===== src/rtl/btn_conditioner.sv =====
// Four-button input conditioner: 2-flop synchronizers, per-button debounce,
// one-cycle press pulses and CPU-acknowledged sticky press flags.
module btn_conditioner #(
  parameter int DEBOUNCE_CYCLES = 250000,
  parameter int CNT_W           = 18
) (
  input  logic       clk,
  input  logic       reset,
  input  logic [3:0] btn_raw,
  input  logic       clr,
  input  logic [3:0] clr_mask,
  output logic [3:0] btn_level,
  output logic [3:0] btn_pulse,
  output logic [3:0] btn_sticky,
  output logic       any_pending
);

  localparam logic [CNT_W-1:0] CNT_MAX = CNT_W'(DEBOUNCE_CYCLES - 1);

  logic [3:0] sync1_q, sync2_q;
  logic [3:0] level_q, level_d;
  logic [3:0] pulse_q, pulse_d;
  logic [3:0] sticky_q, sticky_d;

  always_ff @(posedge clk or posedge reset) begin
    if (reset) begin
      sync1_q <= '0;
      sync2_q <= '0;
    end else begin
      sync1_q <= btn_raw;
      sync2_q <= sync1_q;
    end
  end

  for (genvar gi = 0; gi < 4; gi++) begin : g_btn
    logic [CNT_W-1:0] cnt_q, cnt_d;
    logic             stable_q, stable_d;

    // Any cycle agreeing with the stable state zeroes the count, so a bounce
    // restarts the full debounce window.
    always_comb begin
      cnt_d    = '0;
      stable_d = stable_q;
      if (sync2_q[gi] != stable_q) begin
        if (cnt_q == CNT_MAX) begin
          stable_d = sync2_q[gi];
        end else begin
          cnt_d = cnt_q + CNT_W'(1);
        end
      end
    end

    always_ff @(posedge clk or posedge reset) begin
      if (reset) begin
        cnt_q    <= '0;
        stable_q <= 1'b0;
      end else begin
        cnt_q    <= cnt_d;
        stable_q <= stable_d;
      end
    end

    assign level_q[gi] = stable_q;
    assign level_d[gi] = stable_d;
  end

  // Set is OR-ed in after the clear so a coincident press wins.
  always_comb begin
    pulse_d  = level_d & ~level_q;
    sticky_d = (sticky_q & ~(clr ? clr_mask : 4'b0000)) | pulse_d;
  end

  always_ff @(posedge clk or posedge reset) begin
    if (reset) begin
      pulse_q  <= '0;
      sticky_q <= '0;
    end else begin
      pulse_q  <= pulse_d;
      sticky_q <= sticky_d;
    end
  end

  assign btn_level   = level_q;
  assign btn_pulse   = pulse_q;
  assign btn_sticky  = sticky_q;
  assign any_pending = |sticky_q;

endmodule


===== config.mk =====
export PLATFORM = asap7
export DESIGN_NAME = btn_conditioner
export DESIGN_NICKNAME = d
export VERILOG_FILES = /design/src/rtl/btn_conditioner.sv
export SDC_FILE = /design/constraint.sdc
export NUM_CORES = 1
export LEC_CHECK = 0
export BUFFER_PORTS_ARGS = -buffer_cell BUFx4_ASAP7_75t_R
export CAP_MARGIN = 0
export CORE_AREA = 1 1 13.9 14.1
export CORNER = BC
export CTS_BUF_LIST = BUFx16f_ASAP7_75t_R
export DETAILED_ROUTE_END_ITERATION = 16
export DIE_AREA = 0 0 14.9 15.1
export GPL_TIMING_DRIVEN = 1
export HOLD_SLACK_MARGIN = 10.0
export PLACE_DENSITY = 0.6
export SYNTH_ARGS = -nofsm -noshare
export SYNTH_HDL_FRONTEND = slang
export SYNTH_SLANG_ARGS = --single-unit

===== constraint.sdc =====
# times in ps, capacitances in fF
create_clock -name clk -period 280 [get_ports clk]
set_input_delay 14 -clock clk [delete_from_list [all_inputs] [get_ports clk]]
set_output_delay 14 -clock clk [all_outputs]
set_load 5 [all_outputs]

==> results of run 1 <==
==> layout by cell type, fill, tap and decap left out, drive strengths merged, types with 3 or more instances in the layout <==
cell        n
OR5        14
XOR2       15
AND3       56
AND5        4
TIEHI      92
BUF        58
OR3        23
NOR2        8
OR2        15
AND2       20
AO21        3
OA21        4
DFFASRHQN  92
OAI21      13
INV        39
AND4        7
NAND2      49
XNOR2       5
OR4        14
==> worst paths after layout <==
kind                                        start            endpoint  slack (ps)  depth (start not counted)
worst min register to register         sync1_q[2]          sync2_q[2]          28                          1
worst max-delay path            g_btn[3].cnt_q[1]  g_btn[3].cnt_q[15]          31                          5
max in group asynchronous                   reset   g_btn[2].cnt_q[7]         187                          4
worst max register to register  g_btn[3].cnt_q[1]  g_btn[3].cnt_q[15]          31                          5
worst min-delay path                        reset          sync1_q[3]          15                          3
min in group clk                              clr       btn_sticky[1]          15                          4
==> layout make-up <==
| cell class | instances | share of cell area, % |
|---|---|---|
| clock inverter | 6 | 0.538 |
| clock buffer | 9 | 3.81 |
| inverter | 33 | 1.92 |
| sequential | 92 | 46.0 |
| timing repair buffer | 49 | 5.71 |
| tap | 96 | 3.69 |
| multi-input combinational | 253 | 33.0 |
| tie | 92 | 5.31 |
==> state kept, by name, indices dropped and copies added, names as in the netlist <==
register,cells
g_btn.cnt_q,72
sync2_q,4
btn_sticky,4
sync1_q,4
g_btn.stable_q,4
btn_pulse,4
==> worst max-delay path, cell delays in order (launching register included) <==
cell and delay, ps:
DFFASRHQNx1 53, OR5x1 45, OR5x1 49, OR5x1 44, XOR2x2 29, AND2x4 13
==> Yosys cell counts, types with 5 or more instances <==
master | n | area (µm²)
OR3x1 | 23 | 2.01
AND2x2 | 19 | 1.66
INVx1 | 33 | 1.44
DFFASRHQNx1 | 92 | 34.9
OR5x1 | 14 | 1.63
BUFx2 | 9 | 0.656
OR2x2 | 15 | 1.31
OR4x1 | 14 | 1.43
AND3x1 | 55 | 4.81
NOR2x1 | 8 | 0.700
XNOR2x2 | 5 | 0.802
NAND2x1 | 49 | 4.29
AND4x1 | 7 | 0.714
XOR2x2 | 15 | 2.41
OAI21x1 | 13 | 1.52
==> logic make-up after synthesis <==
logic type	count (synthesis)	synth area share, %
simple gates	211	31.3
other cells	1	0.0704
buf+inv	43	3.52
compound gates	22	3.89
flops	92	56.1
xor+xnor	20	5.16
==> report_power, final <==
part / switching [µW] / leakage, µW / total, µW / internal (µW)
Combinational: 36.8 / 0.0217 / 61.2 / 24.4
Clock: 200 / 0.00320 / 500 / 300
Sequential: 9.43 / 0.00939 / 306 / 297
Total: 246 / 0.0343 / 867 / 621
==> what timing repair did <==
| action | 4_1_cts | 5_1_grt |
|---|---|---|
| endpoints found under the hold margin | 37 | 0 |
| hold buffers | 24 | 0 |
| endpoints found under the setup margin | 0 | 0 |
| setup buffers | 0 | 0 |
==> routing by layer <==
metal | GRT usage [%] | up-vias | routed length, µm
M7 | 0 | - | 0
M6 | 0 | 0 | 0
M5 | 2.28 | 0 | 27
M4 | 1.32 | 23 | 60
M3 | 11.2 | 160 | 488
M2 | 13.6 | 2246 | 426
M1 | - | 1516 | -
==> stage by stage <==
step / worst slack, ps / utilization [%]
floorplan: 41.0 / -
finish: 30.7 / 45.5
CTS: 31.8 / 45.5
detailed placement: 34.5 / 42.5
global route: 24.5 / 45.5
global placement: 36.2 / 42.5
==> flow_metrics.py, run 1 <==
metrics = {
    "floorplan": {
        "die_h_um": 15.1,
        "placementRows": 48,
        "io_pins": 24,
        "die_width_um": 14.9,
        "dieArea_um2": 225,
        "core_um2": 167,
        "initial_core_util_pct": 37.3,
    },
    "routing": {
        "drt-pass1-iter-count": 2,
        "drtIter0Drc": 89,
        "route.detailed.drc": 0,
        "wl_um": 1000,
        "vias_per_cell": 6.26,
        "ant_nets": 0,
        "wl_per_cell_um": 1.59,
        "via_count": 3945,
    },
    "worst_setup_path": {
        "worstPathArrival_ps": 271,
        "critPathRequiredTime_ps": 302,
        "start_kind": "register",
        "crit_fanout": 7,
        "critPathKind": "register to register",
        "cp-end-kind": "register",
    },
    "clock_tree": {
        "cts_root_buffer": "BUFx16f",
        "clk_pin_slew_ps": 9,
        "h-tree-depth": 3,
        "cts_tree": "done",
        "clock_latency_ps": 38,
        "clk_path_buf_depth": 2,
        "cts.sink_count": 92,
        "numCtsBuffers": 9,
        "ctsResizeCount": 0,
    },
    "timing": {
        "fin_tns_setup_ps": 0,
        "setup_viol": 0,
        "post-route-period-util_pct": 89.0,
        "min_period_ps": 249,
        "slew_violations": 0,
        "grt_setup_unrepaired": "no",
        "timing.hold.ws_ps": 15.2,
        "fin_skew_ps": 3.72,
        "fmax_ghz": 4.01,
        "worst_pin_slew_ps": 98.1,
        "final-hold-violation-count": 0,
        "max_slew_margin_pct": 69.3,
    },
    "finish": {
        "diodes": 0,
        "layout-drive-gt1-share_pct": 23.6,
        "fin_area_um2": 75.8,
        "nFillCells": 835,
        "final_nets": 541,
        "stdcell_count": 630,
        "multi_input_area_um2": 25.1,
        "seqCellArea_um2": 34.9,
        "areaGrowthSynthToFinish_pct": 22.0,
    },
    "power": {
        "powerDensity_nw_per_um2": 11400,
        "leakagePower_uw": 0.0343,
        "power_uw": 867,
        "max-vdd-ir-drop_v": 0.00486,
    },
    "outcome": {
        "outcome": "completed",
    },
    "global_route": {
        "grt_pass1_wl_um": 1720,
        "grt_overflow": 0,
        "grt_max_degree": 64,
        "grt_pass1_vias": 3710,
        "gr-usage-all-layers_pct": 5.78,
    },
    "synthesis": {
        "ys_ff_latch": 92,
        "synth_ff_type": "DFFASRHQNx1",
        "synth_area_per_cell_um2": 0.160,
        "syn_inst": 389,
        "syn_area_um2": 62.2,
        "async_reset_ff_share_pct": 100,
        "synth.distinct_cells": 25,
        "seq_area_frac_synth_pct": 56.1,
        "ys_warn_count": 1,
    },
    "place": {
        "gp_congestion": 0.529,
        "dp_hpwl_um": 696,
        "dp.cells": 591,
        "portBuffers": 23,
        "placed_cell_area_um2": 70.8,
    },
    "min_path": {
        "hold_class": "primary input to asynchronous set/reset pin",
    },
    "flow_run": {
        "maxCapViolCount": 0,
    },
}
(Power assumes the default switching activity.)
==> inputs of run 2 (changes only) <==
--- a/config.mk
+++ b/config.mk
@@ -14,7 +14,7 @@
 export DIE_AREA = 0 0 14.9 15.1
 export GPL_TIMING_DRIVEN = 1
 export HOLD_SLACK_MARGIN = 10.0
-export PLACE_DENSITY = 0.6
+export PLACE_DENSITY = 0.62
 export SYNTH_ARGS = -nofsm -noshare
 export SYNTH_HDL_FRONTEND = slang
 export SYNTH_SLANG_ARGS = --single-unit
==> constraint.sdc (replaced) <==
# times in ps, capacitances in fF
create_clock -name clk -period 200 [get_ports clk]
set_input_delay 10 -clock clk [delete_from_list [all_inputs] [get_ports clk]]
set_output_delay 10 -clock clk [all_outputs]
set_load 5 [all_outputs]
==> flow_metrics.py, run 2 (synthesized netlist as in run 1, its figures left out) <==
metrics = {
    "worst_setup_path": {
        "worstPathArrival_ps": 231,
        "cp.depth": 5,
        "crit_start": "g_btn[3].cnt_q[0]",
        "cp_num_buf_inv": 0,
        "slowest_stage": "DFFASRHQNx1",
        "critPathKind": "register to register",
        "r2r_start": "g_btn[3].cnt_q[0]",
        "crit_top_cell": "OR5x1",
        "crit_fanout": 3,
        "cp-end-kind": "register",
        "crit_chain": "OR5x1, OR5x1, OR5x1, XOR2x2, AND2x4",
        "crit_end": "g_btn[3].cnt_q[15]",
        "critPathMaxStageDelay_ps": 41,
        "path_delay_family": "simple AND/OR/NAND/NOR gates",
        "r2r_cells": 5,
        "critPathRequiredTime_ps": 222,
        "reg2reg_to": "g_btn[3].cnt_q[15]",
        "start_kind": "register",
        "r2r_setup_slack_ps": -9,
    },
    "power": {
        "powerDensity_nw_per_um2": 14900,
        "power_uw": 1230,
        "max-vdd-ir-drop_v": 0.00503,
        "leakagePower_uw": 0.0450,
    },
    "routing": {
        "drt-pass1-iter-count": 4,
        "wl_um": 1080,
        "via_count": 4218,
        "route.detailed.drc": 0,
        "wl_per_cell_um": 1.53,
        "vias_per_cell": 5.98,
        "ant_nets": 0,
        "drtIter0Drc": 63,
    },
    "finish": {
        "layout_common_cells": "DFFASRHQNx1, TIEHIx1, BUFx3",
        "fin_area_um2": 82.8,
        "diodes": 0,
        "areaGrowthSynthToFinish_pct": 33.1,
        "largest_register_ff_count": 72,
        "final_nets": 616,
        "top_register": "g_btn.cnt_q",
        "layout-drive-gt1-share_pct": 34.0,
        "stdcell_count": 705,
        "nFillCells": 826,
        "fin_util_pct": 49.7,
    },
    "clock_tree": {
        "cts_root_buffer": "BUFx16f",
        "cts_tree": "done",
        "clock_latency_ps": 39,
        "cts.sink_count": 92,
        "clk_path_buf_depth": 2,
        "clk_pin_slew_ps": 10,
        "numCtsBuffers": 9,
        "h-tree-depth": 3,
    },
    "global_route": {
        "grt_max_degree": 35,
        "grt_overflow": 0,
        "gr-usage-all-layers_pct": 6.16,
        "grt_pass1_wl_um": 1820,
        "grt_pass1_vias": 4095,
    },
    "timing": {
        "final-hold-violation-count": 0,
        "fmax_ghz": 4.78,
        "post-route-period-util_pct": 105,
        "grt_setup_unrepaired": "yes",
        "fin_skew_ps": 4.96,
        "layout_setup_ws_ps": -9.09,
        "slew_violations": 0,
        "max_slew_margin_pct": 70.7,
        "worst_pin_slew_ps": 93.8,
        "setup_viol": 8,
        "min_period_ps": 209,
    },
    "floorplan": {
        "core_um2": 167,
        "initial_core_util_pct": 37.3,
        "placementRows": 48,
        "die_h_um": 15.1,
        "die_width_um": 14.9,
        "io_pins": 24,
        "dieArea_um2": 225,
    },
    "min_path": {
        "hold_class": "primary input to asynchronous set/reset pin",
    },
    "place": {
        "dp.cells": 653,
        "gp_congestion": 0.564,
        "placed_cell_area_um2": 76.4,
        "place_ws_ps": -6.86,
        "portBuffers": 23,
        "dp_hpwl_um": 784,
    },
    "outcome": {
        "outcome": "finished with violations",
        "violations": "negative setup slack",
    },
    "flow_run": {
        "maxCapViolCount": 0,
    },
}
==> run 2: cell count changes in the layout (fill, tap and decap cells not counted), moves of 2 or more <==
cell	previous run	this run
BUFx3	1	67
BUFx2	24	31
BUFx6f	1	3
OR3x2	0	2
NOR2x1	8	6
OR3x1	23	21
NOR2x2	0	2
==> run 2: metrics by stage <==
stage	hold slack, ps	TNS [ps]
floorplan	0.0282	-251
global placement	16.4	-13.8
detailed placement	16.4	-20.9
CTS	10.4	-25.4
global route	17.1	-62.1
finish	16.9	-30.7
==> run 2: report_power, final <==
group / switching, µW / internal (µW) / total, µW
Combinational: 62.0 / 47.3 / 109
Sequential: 6.48 / 415 / 422
Clock: 282 / 421 / 703
Total: 351 / 883 / 1230
==> run 2: worst register-to-register path: cells and delay by family, from the launching register on <==
kind                      cells  stage delay, ps
and+or+nand+nor               4             125
xor gates and xnor gates      1              28
DFF                           1              41
==> run 2: area by class of cell <==
class                   instances  area (µm²)  share of cell area [%]
clock buffers                   9        2.89                    3.49
flip-flops and latches         92        34.9                    42.1
tie cells                      92        4.02                    4.86
multi-input cells             253        25.4                    30.7
inverters                      33        1.46                    1.76
repair buffers                124        10.9                    13.2
well taps                      96        2.80                    3.38
clock inverters                 6       0.408                   0.493
==> run 2: timing repair <==
action                     4_1_cts  5_1_grt
hold endpoints to repair        33        3
pin swaps                        8        7
hold buffers                    28        3
gates resized for setup          1        5
setup endpoints to repair        8       19
setup buffers                    1        5
==> run 2: metal layers <==
metal	routed length, µm	share of wire (%)	vias to the layer above	GRT usage, %
M7	0	0	-	0
M6	0	0	0	0
M5	25	2.3	0	2.15
M4	48	4.4	24	1.39
M3	579	54	141	13.3
M2	425	39	2387	13.1
M1	-	-	1666	-
==> run 2: worst min-delay path by stage <==
| stage | start | endpoint | cells past startpoint |
|---|---|---|---|
| 2_1_floorplan | btn_raw[0] | sync1_q[0] | 0 |
| 3_3_place_gp | btn_raw[0] | sync1_q[0] | 1 |
| 3_5_place_dp | btn_raw[0] | sync1_q[0] | 1 |
| 4_1_cts | btn_raw[3] | sync1_q[3] | 4 |
| 5_1_grt | reset | g_btn[1].cnt_q[8] | 4 |
| 6_report | reset | g_btn[1].cnt_q[8] | 4 |
